This design was run with modified .lib files in place of the original ASAP7 PDK's. Gate delays, capacitances and power were changed (see the excerpt below), so these are not the results of the original ASAP7. The PDK's .lef, .gds and wire RC files are unchanged.

### config.mk
export PLATFORM = asap7
export DESIGN_NAME = run_sequencer
export DESIGN_NICKNAME = d
export VERILOG_FILES = /design/src/rtl/run_sequencer.sv
export SDC_FILE = /design/constraint.sdc
export NUM_CORES = 1
export LEC_CHECK = 0
export ABC_CLOCK_PERIOD_IN_PS = 1050
export BUFFER_PORTS_ARGS = -buffer_cell BUFx4_ASAP7_75t_R
export CORE_UTILIZATION = 50
export CORNER = TC
export DETAILED_ROUTE_END_ITERATION = 8
export PLACE_DENSITY = 0.72
export SLEW_MARGIN = 5
export SYNTH_ARGS = -nofsm -noshare
export SYNTH_HDL_FRONTEND = slang
export SYNTH_SLANG_ARGS = --single-unit
export TC_NLDM_LIB_FILES = /design/modified/asap7sc7p5t_AO_RVT_TT_nldm_211120.lib /design/modified/asap7sc7p5t_INVBUF_RVT_TT_nldm_220122.lib /design/modified/asap7sc7p5t_OA_RVT_TT_nldm_211120.lib /design/modified/asap7sc7p5t_SIMPLE_RVT_TT_nldm_211120.lib /design/modified/asap7sc7p5t_SEQ_RVT_TT_nldm_220123.lib
### constraint.sdc
# times in ps, capacitances in fF
create_clock -name CLK -period 1050 [get_ports CLK]
set_input_delay 105 -clock CLK [delete_from_list [all_inputs] [get_ports CLK]]
set_output_delay 105 -clock CLK [all_outputs]
set_load 0.5 [all_outputs]
### src/rtl/run_sequencer.sv
// Operand sequencer for a downstream processor: queues operands, pulses the processor reset,
// runs each operand until a nonzero output or timeout, and returns results over valid/ready.
module run_sequencer #(
  parameter int unsigned DATA_W     = 16,
  parameter int unsigned DEPTH      = 4,
  parameter int unsigned RST_CYCLES = 2,
  parameter int unsigned TIMEOUT    = 1000
) (
  input  logic              CLK,
  input  logic              Reset,
  input  logic              in_valid,
  input  logic [DATA_W-1:0] in_data,
  output logic              in_ready,
  output logic              cpu_reset,
  output logic [DATA_W-1:0] cpu_input,
  input  logic [DATA_W-1:0] cpu_output,
  output logic              res_valid,
  input  logic              res_ready,
  output logic [DATA_W-1:0] res_data,
  output logic [DATA_W-1:0] res_cycles,
  output logic              res_timeout,
  output logic              busy
);

  localparam int unsigned AW = (DEPTH > 1) ? $clog2(DEPTH) : 1;
  localparam int unsigned RW = (RST_CYCLES > 1) ? $clog2(RST_CYCLES) : 1;
  localparam logic [AW:0]       FullCount = (AW + 1)'(DEPTH);
  localparam logic [RW-1:0]     RstLoad   = RW'(RST_CYCLES - 1);
  localparam logic [DATA_W-1:0] ToVal     = DATA_W'(TIMEOUT);

  typedef enum logic [1:0] {StIdle, StRstp, StRun, StDone} state_t;

  state_t            state;
  logic [DATA_W-1:0] mem [DEPTH];
  logic [AW-1:0]     wr_ptr, rd_ptr;
  logic [AW:0]       count;
  logic [RW-1:0]     rst_cnt;
  logic [DATA_W-1:0] run_cnt;
  logic [DATA_W-1:0] run_next;
  logic              push, pop;

  assign in_ready = (count != FullCount);
  assign push     = in_valid && in_ready;
  assign pop      = (state == StIdle) && (count != '0);
  assign busy     = (state != StIdle) || (count != '0);
  assign run_next = run_cnt + 1'b1;

  // Storage needs no reset; only the pointers and count define validity.
  always_ff @(posedge CLK) begin
    if (push) mem[wr_ptr] <= in_data;
  end

  always_ff @(posedge CLK or posedge Reset) begin
    if (Reset) begin
      wr_ptr <= '0;
      rd_ptr <= '0;
      count  <= '0;
    end else begin
      if (push) wr_ptr <= wr_ptr + 1'b1;
      if (pop)  rd_ptr <= rd_ptr + 1'b1;
      case ({push, pop})
        2'b10:   count <= count + 1'b1;
        2'b01:   count <= count - 1'b1;
        default: count <= count;
      endcase
    end
  end

  always_ff @(posedge CLK or posedge Reset) begin
    if (Reset) begin
      state       <= StIdle;
      rst_cnt     <= '0;
      run_cnt     <= '0;
      cpu_reset   <= 1'b1;
      cpu_input   <= '0;
      res_valid   <= 1'b0;
      res_data    <= '0;
      res_cycles  <= '0;
      res_timeout <= 1'b0;
    end else begin
      case (state)
        StIdle: begin
          cpu_reset <= 1'b1;
          if (pop) begin
            cpu_input <= mem[rd_ptr];
            rst_cnt   <= RstLoad;
            state     <= StRstp;
          end
        end
        StRstp: begin
          if (rst_cnt == '0) begin
            run_cnt   <= '0;
            cpu_reset <= 1'b0;
            state     <= StRun;
          end else begin
            rst_cnt <= rst_cnt - 1'b1;
          end
        end
        StRun: begin
          run_cnt <= run_next;
          // A nonzero answer takes priority over a timeout in the same cycle.
          if (cpu_output != '0) begin
            res_data    <= cpu_output;
            res_cycles  <= run_next;
            res_timeout <= 1'b0;
            res_valid   <= 1'b1;
            cpu_reset   <= 1'b1;
            state       <= StDone;
          end else if (run_next == ToVal) begin
            res_data    <= '0;
            res_cycles  <= ToVal;
            res_timeout <= 1'b1;
            res_valid   <= 1'b1;
            cpu_reset   <= 1'b1;
            state       <= StDone;
          end
        end
        StDone: begin
          cpu_reset <= 1'b1;
          if (res_ready) begin
            res_valid <= 1'b0;
            state     <= StIdle;
          end
        end
        default: state <= StIdle;
      endcase
    end
  end

endmodule
### asap7_excerpts/config.mk
# From asap7/config.mk (excerpt)
# The design's config.mk overrides what is set with ?=.
export DONT_USE_CELLS          = *x1p*_ASAP7* *xp*_ASAP7*
export DONT_USE_CELLS          += SDF* ICG*
export IO_PLACER_H             ?= M4
export IO_PLACER_V             ?= M5
export PLACE_DENSITY ?= 0.60
export MIN_ROUTING_LAYER       ?= M2
export MIN_CLK_ROUTING_LAYER   ?= M4
export MAX_ROUTING_LAYER       ?= M7
### asap7_excerpts/tech.lef
# From asap7/lef/asap7_tech_1x_201209.lef (excerpt)
LAYER M1
  TYPE ROUTING ;
  DIRECTION VERTICAL ;
  PITCH 0.036 ;
  WIDTH 0.018 ;
END M1
LAYER M2
  TYPE ROUTING ;
  DIRECTION HORIZONTAL ;
  WIDTH 0.018 ;
  PITCH 0.045 0.036 ;
END M2
LAYER M3
  TYPE ROUTING ;
  DIRECTION VERTICAL ;
  PITCH 0.036 ;
  WIDTH 0.018 ;
END M3
LAYER M4
  TYPE ROUTING ;
  DIRECTION HORIZONTAL ;
  PITCH 0.048 ;
  WIDTH 0.024 ;
END M4
LAYER M5
  TYPE ROUTING ;
  DIRECTION VERTICAL ;
  PITCH 0.048 ;
  WIDTH 0.024 ;
END M5
LAYER M6
  TYPE ROUTING ;
  DIRECTION HORIZONTAL ;
  PITCH 0.064 ;
  WIDTH 0.032 ;
END M6
LAYER M7
  TYPE ROUTING ;
  DIRECTION VERTICAL ;
  PITCH 0.064 ;
  WIDTH 0.032 ;
  TYPE ROUTING ;
  DIRECTION VERTICAL ;
END M7
# From asap7/lef/asap7sc7p5t_28_R_1x_220121a.lef (excerpt)
SITE asap7sc7p5t
  CLASS CORE ;
  SIZE 0.054 BY 0.270 ;
END asap7sc7p5t
### asap7_excerpts/setRC.tcl
# From asap7/setRC.tcl (excerpt)
# Resistance in kohm and capacitance in fF, per um of wire. Final timing uses extracted values instead.
set_layer_rc -layer M2 -resistance 4.62311E-02 -capacitance 1.84542E-01
set_layer_rc -layer M3 -resistance 3.63251E-02 -capacitance 1.53955E-01
set_layer_rc -layer M4 -resistance 2.03083E-02 -capacitance 1.89434E-01
set_layer_rc -layer M5 -resistance 1.93005E-02 -capacitance 1.71593E-01
set_layer_rc -layer M6 -resistance 1.18619E-02 -capacitance 1.76146E-01
set_layer_rc -layer M7 -resistance 1.25311E-02 -capacitance 1.47030E-01
set_wire_rc -signal -resistance 3.23151E-02 -capacitance 1.73323E-01
set_wire_rc -clock -resistance 5.13971E-02 -capacitance 1.44549E-01
### asap7_excerpts/modified/cells.lib
/* modified .lib (not the original values) */
/* An excerpt, not the whole library; the values are the modified ones that the flow read. Cells:
   for some kinds of gate, the type with the most total area after synthesis of the first run. Some
   cells of the worst setup path after synthesis of the first run are included. Delay tables are
   given for some arcs of that path, cut to the rows and columns near its slews and loads. Where
   several tables fit an arc's edges, the slowest sets its delay; tables that set no delay on this
   path are left out. The other tables are samples, cut to their first index points. Units and
   nominal conditions, the same in each file, are given once. Everything else is left out. */
/* /design/modified/asap7sc7p5t_AO_RVT_TT_nldm_211120.lib (modified) */
library (asap7sc7p5t_AO_RVT_TT_nldm_211120) {
  delay_model : table_lookup;
  capacitive_load_unit (1,ff);
  leakage_power_unit : "1pW";
  time_unit : "1ps";
  voltage_unit : "1V";
  nom_voltage : 0.7;
  lu_table_template (delay_template_7x7_x1) {
    variable_1 : input_net_transition;
    variable_2 : total_output_net_capacitance;
  }
  power_lut_template (power_template_7x7_x1) {
    variable_1 : input_transition_time;
    variable_2 : total_output_net_capacitance;
  }
  cell (AO21x1_ASAP7_75t_R) {
    area : 0.08748;
    leakage_power () {
      value : 184.426;
    }
    pin (Y) {
      direction : output;
      function : "(A1 * A2) + (B)";
      internal_power () {
        related_pin : "B";
        when : "(!A1 * !A2)";
        rise_power (power_template_7x7_x1) {
          index_1 ("5, 10");
          index_2 ("0.72, 1.44, 2.88");
          values ( \
            "0.0849005, 0.0883058, 0.0910938", \
            "0.0814061, 0.0846191, 0.0875095" \
          );
        }
      }
    }
    pin (A1) {
      direction : input;
      capacitance : 0.528224;
    }
    pin (A2) {
      direction : input;
      capacitance : 0.541519;
    }
    pin (B) {
      direction : input;
      capacitance : 0.5422;
    }
  }
  cell (AO22x2_ASAP7_75t_R) {
    area : 0.1458;
    pin (Y) {
      direction : output;
      function : "(A1 * A2) + (B1 * B2)";
      timing () {
        related_pin : "A2";
        timing_sense : positive_unate;
        timing_type : combinational;
        when : "(A1 * !B1 * B2)";
        cell_rise (delay_template_7x7_x1) {
          index_1 ("10, 20");
          index_2 ("1.44, 2.88");
          values ( \
            "27.4039, 31.7962", \
            "31.2234, 35.6045" \
          );
        }
      }
    }
    pin (A1) {
      direction : input;
      capacitance : 0.484684;
    }
    pin (A2) {
      direction : input;
      capacitance : 0.530744;
    }
    pin (B1) {
      direction : input;
      capacitance : 0.518804;
    }
    pin (B2) {
      direction : input;
      capacitance : 0.555646;
    }
  }
}
/* /design/modified/asap7sc7p5t_INVBUF_RVT_TT_nldm_220122.lib (modified) */
library (asap7sc7p5t_INVBUF_RVT_TT_nldm_211120) {
  lu_table_template (delay_template_7x7_x1) {
    variable_1 : input_net_transition;
    variable_2 : total_output_net_capacitance;
  }
  cell (BUFx2_ASAP7_75t_R) {
    area : 0.0729;
    leakage_power () {
      value : 305.594;
    }
    pin (Y) {
      direction : output;
      function : "A";
    }
    pin (A) {
      direction : input;
      capacitance : 0.598392;
    }
  }
  cell (BUFx6f_ASAP7_75t_R) {
    area : 0.1458;
    pin (Y) {
      direction : output;
      function : "A";
      timing () {
        related_pin : "A";
        timing_sense : positive_unate;
        timing_type : combinational;
        cell_rise (delay_template_7x7_x1) {
          index_1 ("10, 20, 40");
          index_2 ("2.88, 5.76, 11.52");
          values ( \
            "16.2557, 18.648, 22.864", \
            "19.5282, 21.9109, 26.1094", \
            "24.4632, 26.9188, 31.1634" \
          );
        }
      }
    }
    pin (A) {
      direction : input;
      capacitance : 1.34721;
    }
  }
  cell (INVx1_ASAP7_75t_R) {
    area : 0.04374;
    leakage_power () {
      value : 107.945;
    }
    pin (Y) {
      direction : output;
      function : "!A";
      timing () {
        related_pin : "A";
        timing_sense : negative_unate;
        timing_type : combinational;
        cell_rise (delay_template_7x7_x1) {
          index_1 ("5, 10");
          index_2 ("0.72, 1.44, 2.88");
          values ( \
            "5.24943, 7.47935, 11.8374", \
            "6.61151, 8.82808, 13.1578" \
          );
        }
      }
    }
    pin (A) {
      direction : input;
      capacitance : 0.638526;
    }
  }
}
/* /design/modified/asap7sc7p5t_OA_RVT_TT_nldm_211120.lib (modified) */
library (asap7sc7p5t_OA_RVT_TT_nldm_211120) {
  lu_table_template (delay_template_7x7_x1) {
    variable_1 : input_net_transition;
    variable_2 : total_output_net_capacitance;
  }
  cell (OA22x2_ASAP7_75t_R) {
    area : 0.1458;
    leakage_power () {
      value : 555.324;
    }
    pin (Y) {
      direction : output;
      function : "(A1 * B1) + (A1 * B2) + (A2 * B1) + (A2 * B2)";
    }
    pin (A1) {
      direction : input;
      capacitance : 0.612903;
    }
    pin (A2) {
      direction : input;
      capacitance : 0.656167;
    }
    pin (B1) {
      direction : input;
      capacitance : 0.56017;
    }
    pin (B2) {
      direction : input;
      capacitance : 0.621218;
    }
  }
  cell (OA31x2_ASAP7_75t_R) {
    area : 0.2187;
    pin (Y) {
      direction : output;
      function : "(A1 * B1) + (A2 * B1) + (A3 * B1)";
      timing () {
        related_pin : "B1";
        timing_sense : positive_unate;
        timing_type : combinational;
        when : "(A1 * !A2 * !A3)";
        cell_rise (delay_template_7x7_x1) {
          index_1 ("40, 80, 160");
          index_2 ("1.44, 2.88, 5.76");
          values ( \
            "26.0976, 29.0066, 33.8532", \
            "31.3021, 34.2895, 39.2177", \
            "38.8728, 42.0042, 47.0804" \
          );
        }
      }
    }
    pin (A1) {
      direction : input;
      capacitance : 0.987567;
    }
    pin (A2) {
      direction : input;
      capacitance : 0.992675;
    }
    pin (A3) {
      direction : input;
      capacitance : 1.19128;
    }
    pin (B1) {
      direction : input;
      capacitance : 0.562016;
    }
  }
}
/* /design/modified/asap7sc7p5t_SIMPLE_RVT_TT_nldm_211120.lib (modified) */
library (asap7sc7p5t_SIMPLE_RVT_TT_nldm_211120) {
  lu_table_template (delay_template_7x7_x1) {
    variable_1 : input_net_transition;
    variable_2 : total_output_net_capacitance;
  }
  power_lut_template (power_template_7x7_x1) {
    variable_1 : input_transition_time;
    variable_2 : total_output_net_capacitance;
  }
  cell (AND2x2_ASAP7_75t_R) {
    area : 0.08748;
    leakage_power () {
      value : 221.683;
    }
    pin (Y) {
      direction : output;
      function : "(A * B)";
      timing () {
        related_pin : "A";
        timing_sense : positive_unate;
        timing_type : combinational;
        cell_rise (delay_template_7x7_x1) {
          index_1 ("5, 10, 20");
          index_2 ("1.44, 2.88");
          values ( \
            "17.8557, 21.1482", \
            "18.9687, 22.2513", \
            "21.09, 24.367" \
          );
        }
      }
    }
    pin (A) {
      direction : input;
      capacitance : 0.517159;
    }
    pin (B) {
      direction : input;
      capacitance : 0.563165;
    }
  }
  cell (NAND2x1_ASAP7_75t_R) {
    area : 0.08748;
    leakage_power () {
      value : 149.626;
    }
    pin (Y) {
      direction : output;
      function : "(!A) + (!B)";
      timing () {
        related_pin : "B";
        timing_sense : negative_unate;
        timing_type : combinational;
        cell_rise (delay_template_7x7_x1) {
          index_1 ("40, 80, 160");
          index_2 ("2.88, 5.76, 11.52, 23.04");
          values ( \
            "28.6908, 40.1436, 62.0177, 105.861", \
            "39.0586, 53.6472, 76.2133, 119.645", \
            "53.7815, 74.0346, 103.919, 149.076" \
          );
        }
      }
    }
    pin (A) {
      direction : input;
      capacitance : 1.22783;
    }
    pin (B) {
      direction : input;
      capacitance : 1.22801;
    }
  }
  cell (NOR2x1_ASAP7_75t_R) {
    area : 0.08748;
    leakage_power () {
      value : 136.224;
    }
    pin (Y) {
      direction : output;
      function : "(!A * !B)";
      timing () {
        related_pin : "A";
        timing_sense : negative_unate;
        timing_type : combinational;
        cell_rise (delay_template_7x7_x1) {
          index_1 ("5, 10");
          index_2 ("0.72, 1.44, 2.88");
          values ( \
            "8.45149, 11.0064, 16.0395", \
            "9.82071, 12.3957, 17.455" \
          );
        }
      }
      internal_power () {
        related_pin : "B";
        rise_power (power_template_7x7_x1) {
          index_1 ("5, 10, 20");
          index_2 ("0.72, 1.44, 2.88");
          values ( \
            "0.223519, 0.2279, 0.231048", \
            "0.216433, 0.223173, 0.225043", \
            "0.211567, 0.215159, 0.21915" \
          );
        }
      }
    }
    pin (A) {
      direction : input;
      capacitance : 1.22166;
    }
    pin (B) {
      direction : input;
      capacitance : 1.24096;
    }
  }
  cell (OR3x1_ASAP7_75t_R) {
    area : 0.08748;
    leakage_power () {
      value : 133.362;
    }
    pin (Y) {
      direction : output;
      function : "(A) + (B) + (C)";
    }
    pin (A) {
      direction : input;
      capacitance : 0.508698;
    }
    pin (B) {
      direction : input;
      capacitance : 0.475633;
    }
    pin (C) {
      direction : input;
      capacitance : 0.475879;
    }
  }
  cell (OR5x1_ASAP7_75t_R) {
    area : 0.11664;
    pin (Y) {
      direction : output;
      function : "(A) + (B) + (C) + (D) + (E)";
      timing () {
        related_pin : "E";
        timing_sense : positive_unate;
        timing_type : combinational;
        cell_fall (delay_template_7x7_x1) {
          index_1 ("10, 20");
          index_2 ("0.72, 1.44, 2.88");
          values ( \
            "62.8156, 68.9189, 78.7548", \
            "65.36, 71.4702, 81.2981" \
          );
        }
      }
    }
    pin (A) {
      direction : input;
      capacitance : 0.444328;
    }
    pin (B) {
      direction : input;
      capacitance : 0.403914;
    }
    pin (C) {
      direction : input;
      capacitance : 0.402485;
    }
    pin (D) {
      direction : input;
      capacitance : 0.403027;
    }
    pin (E) {
      direction : input;
      capacitance : 0.435112;
    }
  }
  cell (TIEHIx1_ASAP7_75t_R) {
    area : 0.04374;
    leakage_power () {
      value : 1.77997;
    }
    pin (H) {
      direction : output;
      function : "1";
    }
  }
  cell (XNOR2x2_ASAP7_75t_R) {
    area : 0.16038;
    leakage_power () {
      value : 390.286;
    }
    pin (Y) {
      direction : output;
      function : "(A * B) + (!A * !B)";
      timing () {
        related_pin : "A";
        timing_sense : positive_unate;
        timing_type : combinational;
        when : "B";
        cell_rise (delay_template_7x7_x1) {
          index_1 ("5, 10, 20");
          index_2 ("1.44, 2.88");
          values ( \
            "27.7067, 32.3826", \
            "29.1675, 33.8428", \
            "32.012, 36.6718" \
          );
        }
      }
    }
    pin (A) {
      direction : input;
      capacitance : 1.22555;
    }
    pin (B) {
      direction : input;
      capacitance : 1.18484;
    }
  }
}
/* /design/modified/asap7sc7p5t_SEQ_RVT_TT_nldm_220123.lib (modified) */
library (asap7sc7p5t_SEQ_RVT_TT_nldm_220123) {
  lu_table_template (delay_template_7x7) {
    variable_1 : input_net_transition;
    variable_2 : total_output_net_capacitance;
  }
  power_lut_template (passive_power_template_7x1) {
    variable_1 : input_transition_time;
  }
  cell (DFFASRHQNx1_ASAP7_75t_R) {
    area : 0.37908;
    leakage_power () {
      value : 663.676;
    }
    pin (QN) {
      direction : output;
      function : "IQN";
      timing () {
        related_pin : "CLK";
        timing_sense : non_unate;
        timing_type : rising_edge;
        cell_rise (delay_template_7x7) {
          index_1 ("5, 10");
          index_2 ("0.72, 1.44");
          values ( \
            "37.4388, 41.225", \
            "38.6978, 42.4828" \
          );
        }
      }
    }
    pin (CLK) {
      direction : input;
      capacitance : 0.513818;
      internal_power () {
        when : "(!D * !RESETN * !SETN * !QN)";
        rise_power (passive_power_template_7x1) {
          index_1 ("5, 10, 20");
          values ( \
            "0.221622, 0.21921, 0.215159" \
          );
        }
      }
    }
    pin (D) {
      direction : input;
      capacitance : 0.623464;
    }
    pin (RESETN) {
      direction : input;
      capacitance : 0.821167;
    }
    pin (SETN) {
      direction : input;
      capacitance : 1.19819;
    }
    ff (IQN,IQNN) {
      clear : "!SETN";
      clocked_on : "CLK";
      next_state : "!D";
      preset : "!RESETN";
    }
  }
}
# results with the modified .lib
# Cells and area after synthesis of the first run, for the excerpt's cell types
# synth_cells_by_type
lib_cell	n	area_um2
DFFASRHQNx1	77	29.189
AO21x1	111	9.710
NOR2x1	74	6.474
INVx1	92	4.024
BUFx2	46	3.353
OA22x2	20	2.916
NAND2x1	28	2.449
AND2x2	24	2.100
XNOR2x2	13	2.085
OR3x1	17	1.487
OR5x1	4	0.467
BUFx6f	2	0.292
OA31x2	1	0.219
AO22x2	1	0.146
TIEHIx1	1	0.044
other types (17)	196	33.928
all cells	707	98.882

# Cell delays on the worst setup path before layout of the first run
# Ideal clock, no wire load.
# synth_launch
kind	input to register
port_arrival_ps	105.0
# synth_path_arcs
lib_cell	arc	edge_in_out	in_slew_ps	fanout	load_fF	cell_delay_ps
OR4x1	D -> Y	fall -> fall	0.0	1	0.44	46.0
OR5x1	E -> Y	fall -> fall	16.2	1	0.51	62.6
OR3x1	A -> Y	fall -> fall	19.7	5	3.66	56.5
NAND2x1	B -> Y	fall -> rise	41.9	10	9.07	53.4
OA31x2	B1 -> Y	rise -> rise	83.1	6	3.73	36.0
BUFx6f	A -> Y	rise -> rise	17.5	10	7.06	22.1
AO22x2	A2 -> Y	rise -> rise	14.6	1	0.62	26.7
# synth_path_end
t_arrival_ps	408.2
t_required_ps	1035.5
setup_slack_ps	627.3

# results with the modified .lib
==> metrics.txt, run 1 <==
global routing usage on M4=under 10%; Seq pwr share=36.7%; Clock Power Share=a little over a fifth; fillers=approximately 990; Antenna Diode Count=0; MaxCap Viol Count=0; antenna viol nets, final=0; P_leak=183 nW; Max transition margin=approximately 43%; Final GP Congestion=about 0.55; CTS tree=built; die area=258 sq um; sw frac=roughly two fifths; Root Driver=BUFx4; final setup fails=0; Total Power=0.758 mW; final WL=approximately 1900 um; crit path kind=register to register; Most used DFF post-synth=DFFASRHQNx1; launch point of the worst path=run_cnt[0]; drt first pass iters=6; library cells used by synthesis=32; Inserted Clock Buffers=17; count of nets after finishing=just under 900; Synth Instances=about 700; register bit total from synthesis=141; setup bufs post-CTS=0; sequential area share after synthesis=approximately 48%; CP Launch Type=register; WP data arrival=~540 ps; RSZ-0062 raised after global routing=false; Final Max Tran Viols=0; outcome=complete, no violations; Worst EP required=approximately 1100 ps; area of the core=roughly 190 sq um; # H-tree levels=4; NetSw=between 0.2 and 0.3 mW; row cnt=51; Clock Skew=~5.8 ps; M2 Use GR=20.4%; f_max=2130 MHz; Hold-fix buffers, CTS=0; Final min period=between 400 and 500 ps; DRC Markers=0; DP Worst Slack=slightly below 600 ps; M3 usage=around 18%; share of post-route cells with drive strength above 1=roughly a quarter; RR Startpoint=run_cnt[0]; PD cells=between 6000 and 7000 nW/um^2; crit-path max FO=24; total track usage=about 9.0%; mapped cell area=just under 100 sq um; WL/cell=between 1.5 and 2 um; first-pass GRT wire length=slightly above 3000 um; FF-to-FF setup slack=a little under 600 ps; overall die width=about 16 um; DP HPWL=around 1300 um; gr ovfl total=0; HP Class=register to register; Setup TNS=0 ps; Worst Setup EP=res_cycles[9]; final hold violation count=0; Peak VDD IR=around 1.6 mV; Synthesis Warnings=1; vias in the first global route=a little over 6000; drt via density=between 6 and 7; routed via count=around 6600; DRT iter0 DRCs=about 150; crit share post-route=between 40 and 50%; Synth Area per Inst=about 0.14 sq um; largest net degree at the start of global routing=46; area grow syn2layout=18.1%; Initial Util=between 50% and 60%; clock sinks=141; Slew @ Worst Pin=182 ps; clock-pin transition on the worst setup and hold timing paths=16 ps; RR Endpoint=res_cycles[9]; Comb pwr share=42.4%; chip height=16.1 um; clock latency on the worst-skew pair=~87 ps; CTS max path bufs=2; Int Power=around 0.47 mW; IO Pins=89; gr busiest metal=M2; IO buf count=88; final worst slack=between 500 and 600 ps; Reg2Reg Depth=6; CP endpoint kind=register; async set-reset flop share out of synthesis=54.6%; CTS resizes=0
[how the worst min path moves through the flow]
stage                  startpoint             to  slack [ps]  depth (start not counted)
global placement    res_cycles[3]  res_cycles[3]          46                          1
finish                run_cnt[15]    run_cnt[15]          46                          1
CTS                 cpu_output[3]    res_data[3]          45                          2
floorplan           res_cycles[3]  res_cycles[3]          44                          1
detailed placement    run_cnt[15]    run_cnt[15]          46                          1
global route        cpu_output[3]    res_data[3]          42                          2
[per-stage QoR]
| step | instances | util, % | hold slack [ps] | cell area, sq um |
|---|---|---|---|---|
| 2_1_floorplan | 783 | - | 43.7 | 102 |
| 3_5_place_dp | 925 | 57.4 | 46.2 | 111 |
| 6_report | 957 | 60.6 | 45.8 | 117 |
| 4_1_cts | 957 | 60.6 | 44.7 | 117 |
| 3_3_place_gp | 925 | 57.4 | 45.8 | 111 |
| 5_1_grt | 957 | 60.6 | 41.5 | 117 |
[layout by cell type (no fill, tap or decap), types with 12 or more instances in the layout]
master,n
OR3x1,17
DFFHQNx1,64
TIEHIx1,77
OA22x2,20
AOI21x1,23
BUFx10,16
BUFx4,89
XNOR2x2,13
OA211x2,22
AND2x2,24
NAND2x1,28
NOR2x1,74
AND3x1,12
AO21x1,111
DFFASRHQNx1,77
INVx1,91
[power groups by stage]
| stage | clock network (mW) | logic, mW | registers, mW |
|---|---|---|---|
| floorplan | 0 | 0.274 | 0.270 |
| global placement | 0 | 0.317 | 0.280 |
| detailed placement | 0 | 0.322 | 0.282 |
| CTS | 0.160 | 0.323 | 0.278 |
| global route | 0.165 | 0.340 | 0.282 |
| finish | 0.159 | 0.321 | 0.278 |
[synthesized netlist by cell type, types with 4 or more instances]
| library cell | instances | area share (%) |
|---|---|---|
| AO21x1 | 111 | 9.8 |
| OA21x2 | 7 | 0.72 |
| OAI22x1 | 10 | 1.5 |
| BUFx3 | 8 | 0.71 |
| BUFx2 | 46 | 3.4 |
| DFFASRHQNx1 | 77 | 30 |
| AO221x1 | 6 | 0.88 |
| NOR2x1 | 74 | 6.5 |
| AO32x1 | 8 | 0.94 |
| OR4x1 | 9 | 0.93 |
| DFFHQNx1 | 64 | 19 |
| INVx1 | 92 | 4.1 |
| XOR2x2 | 7 | 1.1 |
| AND3x1 | 12 | 1.1 |
| XNOR2x2 | 13 | 2.1 |
| AND4x1 | 8 | 0.83 |
| OAI21x1 | 6 | 0.71 |
| OR3x1 | 17 | 1.5 |
| OA211x2 | 22 | 2.6 |
| NAND2x1 | 28 | 2.5 |
| AOI21x1 | 23 | 2.7 |
| AND2x2 | 24 | 2.1 |
| OA22x2 | 20 | 2.9 |
| OR5x1 | 4 | 0.47 |
[final cells by class]
cell class	instances	area, sq um	share of cell area [%]
flip-flops and latches	141	47.9	41.0
well taps	102	2.97	2.55
clock buffers	22	4.91	4.21
tie cells	77	3.37	2.88
repair buffers	96	9.68	8.29
clock inverters	10	1.36	1.16
inverters	92	4.04	3.46
multi-input cells	417	42.6	36.5
[routing by layer]
| layer | part of all wire, % | routed length (um) |
|---|---|---|
| M2 | 39 | 727 |
| M3 | 50 | 950 |
| M4 | 8.5 | 161 |
| M5 | 2.4 | 45 |
| M6 | 0 | 0 |
| M7 | 0 | 0 |
[logic make-up (layout without fill, tap and decap cells)]
group	count (synthesis)	in the layout	share of synthesized area, %
AO/OA/AOI/OAI	217	217	23.5
other	1	77	0.0442
buffers and inverters	148	220	8.46
XOR/XNOR	20	20	3.24
flip-flops	141	141	48.4
AND/OR/NAND/NOR	180	180	16.4
[worst max-delay path: stages, from the launching register on]
cell and delay, ps:
DFFASRHQNx1 69, OR5x1 99, OR3x1 68, NOR2x1 29, XNOR2x2 41, AND5x1 108, OA22x2 37
[state kept, by name (all words and copies together), names as in the netlist, 2 cells and up]
name	flops
count	3
cpu_input	16
mem	64
rd_ptr	2
res_cycles	16
res_data	16
run_cnt	16
state	2
wr_ptr	2
(Power assumes the default switching activity.)
==> run 2, diff against run 1 <==
--- a/config.mk
+++ b/config.mk
@@ -5,7 +5,7 @@
 export SDC_FILE = /design/constraint.sdc
 export NUM_CORES = 1
 export LEC_CHECK = 0
-export ABC_CLOCK_PERIOD_IN_PS = 1050
+export ABC_CLOCK_PERIOD_IN_PS = 440
 export BUFFER_PORTS_ARGS = -buffer_cell BUFx4_ASAP7_75t_R
 export CORE_UTILIZATION = 50
 export CORNER = TC
==> constraint.sdc (replaced) <==
# times in ps, capacitances in fF
create_clock -name CLK -period 440 [get_ports CLK]
set_input_delay 44 -clock CLK [delete_from_list [all_inputs] [get_ports CLK]]
set_output_delay 44 -clock CLK [all_outputs]
set_load 0.5 [all_outputs]
# results with the modified .lib
==> run 2 against run 1 <==
Effect of this change: sequential power is 140% higher; die area stayed put; via count is 3.8% higher; first-iteration DRC count is 28% higher; non-clock buffer count is 56 higher; critical endpoint is now res_cycles[0]; largest power group unchanged; fmax is 11% higher.
==> metrics.txt, run 2 (synthesized netlist as in run 1, its figures left out) <==
outcome=complete, no violations; WP data arrival=504 ps (-36 ps); Largest stage delay, worst path=80 ps (-29 ps); Final Max Tran Viols=0 (unchanged); routed via count=6861 (+3.8%); first-pass GRT wire length=3130 um (+2.5%); f_max=2350 MHz (+11%); P_leak=194 nW (+6.1%); MaxCap Viol Count=0 (unchanged); Root Driver=BUFx4; antenna viol nets, final=0 (unchanged); clock latency on the worst-skew pair=87 ps (about the same); PD cells=15000 nW/um^2 (+130%); row cnt=51 (unchanged); NetSw=0.705 mW (+140%); max reg flops=64 (unchanged); final worst slack=15.0 ps (-565 ps); Setup TNS=0 ps (unchanged); largest register by flop count=mem; RSZ-0062 raised after global routing=false; CP Launch Type=register; gr ovfl total=0 (unchanged); DP HPWL=1330 um (+4.0%); drt first pass iters=4 (-2); area grow syn2layout=22.9%; WL/cell=1.89 um (-4.1%); HP Class=input pin to register; fillers=928 (-6.2%); final hold violation count=0 (unchanged); die area=258 sq um (unchanged); clock-pin transition on the worst setup and hold timing paths=17 ps (about the same); drt via density=6.77 (-2.0%); chip height=16.1 um (unchanged); crit-path max FO=24 (unchanged); final setup fails=0 (unchanged); clock sinks=141 (unchanged); Seq pwr share=36.6% (about the same); total track usage=9.14% (+0.19 points); vias in the first global route=6482 (+4.0%); count of nets after finishing=934 (+6.4%); Initial Util=51.3% (unchanged); Final GP Congestion=0.556 (+2.1%); most frequent CP cell=OR5x1; Antenna Diode Count=0 (unchanged); ordered cell list for the critical path=OR5x1 -> OR4x1 -> XOR2x2 -> OR5x1 -> OA31x2 -> AO32x1; Worst EP required=519 ps (-601 ps); Crit-path slowest cell=OR5x1; Comb pwr share=42.5% (about the same); final WL=1910 um (+1.5%); Final min period=425 ps (-45.4 ps); sw frac=38.7% (+0.26 points); Max transition margin=39.2% (-3.9 points); Slew @ Worst Pin=195 ps (+12.4 ps); # H-tree levels=4 (unchanged); DRT iter0 DRCs=191 (+28%); commonest non-fill, non-tap cells in the layout=AO21x1, INVx1, BUFx4, DFFASRHQNx1, TIEHIx1; CP endpoint kind=register; CTS max path bufs=2 (unchanged); Inserted Clock Buffers=17 (unchanged); overall die width=16.1 um (unchanged); Peak VDD IR=4.11 mV (+150%); DRC Markers=0 (unchanged); share of post-route cells with drive strength above 1=31.0% (+4.5 points); IO buf count=88 (unchanged); most common cell after layout, fill and taps aside=AO21x1; area of the core=193 sq um (unchanged); DP Worst Slack=25.9 ps (-551 ps); CTS tree=built; CTS resizes=0 (unchanged); largest net degree at the start of global routing=51 (+11%); crit share post-route=96.6% (+52 points); Clock Skew=5.81 ps (-0.0350 ps); IO Pins=89 (unchanged); crit path kind=register to register; Clock Power Share=20.9% (about the same); Int Power=1.12 mW (+140%); FF-to-FF setup slack=15 ps (-565 ps)
==> run 2: metal layers <==
layer / wire length (um) / track usage (%) / vias up
M1: - / - / 2670
M2: 727 / 20.5 / 3790
M3: 989 / 19.4 / 347
M4: 150 / 2.29 / 54
M5: 47 / 2.36 / 0
M6: 0 / 0 / 0
M7: 0 / 0 / -
==> run 2: worst max-delay path: cells and delay by family (launching register included) <==
family	cells	cell delay (ps)
simple gates	3	212
compound gates	2	94
flops	1	64
xor+xnor	1	45
==> run 2: cell type report <==
class,count,area [sq um],area share (%)
tap,102,2.97,2.45
multi-input combinational,417,42.6,35.1
tie,77,3.37,2.77
inverter,92,4.04,3.32
clock inverter,12,2.04,1.68
sequential,141,47.9,39.4
timing repair buffer,152,14.0,11.5
clock buffer,20,4.68,3.85
==> run 2: per-stage QoR <==
step,utilization (%),power [mW],instances,area [sq um],hold slack (ps)
2_1_floorplan,-,1.30,783,102,43.7
5_1_grt,63.1,1.89,1013,122,-0.283
3_5_place_dp,57.8,1.45,933,111,46.7
6_report,63.1,1.82,1013,122,3.63
3_3_place_gp,57.8,1.43,933,111,45.5
4_1_cts,62.6,1.83,998,120,0.518
==> run 2: path summary, 6_finish.rpt <==
kind / startpoint / endpoint / cells after the start
max: run_cnt[3] / res_cycles[0] / 6
min: cpu_output[2] / res_data[2] / 3
max reg2reg: run_cnt[3] / res_cycles[0] / 6
min reg2reg: res_cycles[3] / res_cycles[3] / 1
max in group asynchronous: Reset / res_cycles[0] / 3
min in group asynchronous: Reset / res_data[3] / 2
==> run 2: what timing repair did <==
item	4_1_cts	5_1_grt
hold endpoints to repair	81	15
hold buffers	33	15
setup buffers	0	0
==> run 2: power groups by stage <==
| stage | Clock (mW) | Sequential (mW) | Combinational (mW) |
|---|---|---|---|
| finish | 0.382 | 0.667 | 0.775 |
| global route | 0.396 | 0.679 | 0.818 |
| CTS | 0.384 | 0.669 | 0.777 |
| detailed placement | 0 | 0.677 | 0.770 |
| global placement | 0 | 0.672 | 0.759 |
| floorplan | 0 | 0.644 | 0.653 |
==> run 3, diff against run 2 <==
==> constraint.sdc (replaced) <==
# times in ps, capacitances in fF
create_clock -name CLK -period 440 [get_ports CLK]
set_input_delay 88 -clock CLK [delete_from_list [all_inputs] [get_ports CLK]]
set_output_delay 88 -clock CLK [all_outputs]
set_load 0.5 [all_outputs]
# results with the modified .lib
==> run 3 against run 2 <==
Effect of this change: hold slack improved by 26 ps; critical path depth did not move; flip-flop and latch count did not move; final cell count fell by 4.3%; via count shrank 3.1%; cell area decreased by 3.4%; power shrank 0.94%; sequential share of layout area up 1.4 points; clock skew grew 0.21 ps; combinational power hardly changed; largest cell class unchanged.
==> metrics.txt, run 3 (synthesized netlist as in run 1, its figures left out) <==
antenna viol nets, final=0 (unchanged); IO buf count=88 (unchanged); clock-pin transition on the worst setup and hold timing paths=16 ps (about the same); launch point of the worst path=run_cnt[4]; Peak VDD IR=3.91 mV (-5.0%); NetSw=0.692 mW (-1.8%); Final GP Congestion=0.557 (+0.14%); commonest non-fill, non-tap cells in the layout=AO21x1, INVx1, BUFx4, DFFASRHQNx1, TIEHIx1; DP HPWL=1350 um (+1.8%); Clock Skew=6.02 ps (+0.211 ps); largest register by flop count=mem; Layout Cells excl Fill=969 (-4.3%); clock sinks=141 (unchanged); Reg2Reg Depth=6 (unchanged); largest net degree at the start of global routing=37 (-27%); Int Power=1.11 mW (-0.40%); die area=258 sq um (unchanged); MaxCap Viol Count=0 (unchanged); Total Power=1.81 mW (-0.94%); Largest stage delay, worst path=77 ps (-3 ps); Initial Util=51.3% (unchanged); crit share post-route=95.2% (-1.4 points); Worst EP required=518 ps (about the same); DRC Markers=0 (unchanged); CTS tree=built; drt via density=6.86 (+1.3%); Root Driver=BUFx4; final hold violation count=0 (unchanged); row cnt=51 (unchanged); # H-tree levels=4 (unchanged); clock latency on the worst-skew pair=87 ps (about the same); WP data arrival=497 ps (-7 ps); area grow syn2layout=18.8%; max reg flops=64 (unchanged); Worst Hold Depth=2 (-1); Setup TNS=0 ps (unchanged); f_max=2390 MHz (+1.5%); routed length on M4=157 um (+4.7%); Post-Place Cells=937 (+0.43%); CTS resizes=0 (unchanged); first-pass GRT wire length=3080 um (-1.6%); final WL=1880 um (-1.9%); Inserted Clock Buffers=17 (unchanged); WL/cell=1.94 um (+2.6%); share of post-route cells with drive strength above 1=27.5% (-3.5 points); HP Class=input pin to register; vias in the first global route=6381 (-1.6%); RSZ-0062 raised after global routing=false; ordered cell list for the critical path=OR5x1 -> OR4x1 -> XOR2x2 -> OR5x1 -> OA31x2 -> AO32x1; Hold-fix buffers, CTS=0 (-100%); count of nets after finishing=890 (-4.7%); Final min period=419 ps (-6.29 ps); crit path kind=register to register; Antenna Diode Count=0 (unchanged); chip height=16.1 um (unchanged); HP Start=cpu_output[8]; Max transition margin=46.0% (+6.8 points); crit-path max FO=24 (unchanged); overall die width=16.1 um (unchanged); CP endpoint kind=register; M3 wire length=970 um (-1.9%); RR Startpoint=run_cnt[4]; FF-to-FF setup slack=21 ps (+6 ps); CP Buf/Inv Count=0 (unchanged); Slew @ Worst Pin=173 ps (-21.7 ps); P_leak=188 nW (-3.2%); most common cell after layout, fill and taps aside=AO21x1; wl on M2=705 um (-3.0%); Seq pwr share=36.8% (+0.2 points); most frequent CP cell=OR5x1; PD cells=15400 nW/um^2 (+2.5%); outcome=complete, no violations; Clock Power Share=20.4% (-0.5 points); CTS max path bufs=2 (unchanged); final setup fails=0 (unchanged); gr ovfl total=0 (unchanged); RR Endpoint=res_cycles[0]; Final Max Tran Viols=0 (unchanged); Comb pwr share=42.8% (+0.3 points); setup bufs post-CTS=0 (unchanged); CP Launch Type=register; CP top delay family=simple AND/OR/NAND/NOR gates; IO Pins=89 (unchanged); area of the core=193 sq um (unchanged); fillers=992 (+6.9%); hold path endpoint=res_data[8]; routed via count=6649 (-3.1%); DRT iter0 DRCs=162 (-15%); Crit-path slowest cell=OR5x1; sw frac=38.3% (-0.34 points); drt first pass iters=4 (unchanged); total track usage=9.00% (-0.14 points)
[run 3: changes by cell type in the layout (fill, tap and decap cells not counted), sizes merged]
cell | previous run | this run
BUF | 172 | 128
CKINVDC | 4 | 0
INV | 100 | 104
[run 3: area by class of cell]
class                   instances  area (sq um)  share of cell area [%]
repair buffers                108          10.9                    9.28
inverters                      92          4.04                    3.44
flip-flops and latches        141          47.9                    40.7
clock buffers                  20          4.68                    3.98
multi-input cells             417          42.6                    36.3
well taps                     102          2.97                    2.53
tie cells                      77          3.37                    2.87
clock inverters                12          1.04                   0.881
[run 3: power groups by stage]
stage	Combinational [mW]	Sequential (mW)	Clock (mW)
floorplan	0.653	0.644	0
global placement	0.762	0.670	0
detailed placement	0.776	0.675	0
CTS	0.779	0.666	0.373
global route	0.817	0.675	0.386
finish	0.774	0.665	0.368
[run 3: worst max path at each step]
stage / end / slack (ps) / cells after the start
3_5_place_dp: res_cycles[0] / 30 / 7
2_1_floorplan: res_cycles[4] / 34 / 7
6_report: res_cycles[0] / 21 / 6
5_1_grt: res_cycles[1] / 12 / 6
3_3_place_gp: res_cycles[10] / 30 / 7
4_1_cts: res_cycles[0] / 27 / 6
[run 3: layer usage]
layer	track usage, %	part of all wire [%]
M2	20.0	38
M3	19.1	52
M4	2.24	8.4
M7	0	0
M6	0	0
M5	2.42	2.3
[run 3: through the flow]
| stage | setup slack [ps] | util (%) | hold WS [ps] | area, sq um |
|---|---|---|---|---|
| 6_report | 21.3 | 61.0 | 30.1 | 117 |
| 3_5_place_dp | 29.8 | 58.0 | 46.7 | 112 |
| 3_3_place_gp | 30.4 | 58.0 | 45.9 | 112 |
| 5_1_grt | 12.3 | 61.0 | 23.7 | 117 |
| 2_1_floorplan | 34.3 | - | 43.7 | 102 |
| 4_1_cts | 26.8 | 61.0 | 27.7 | 117 |
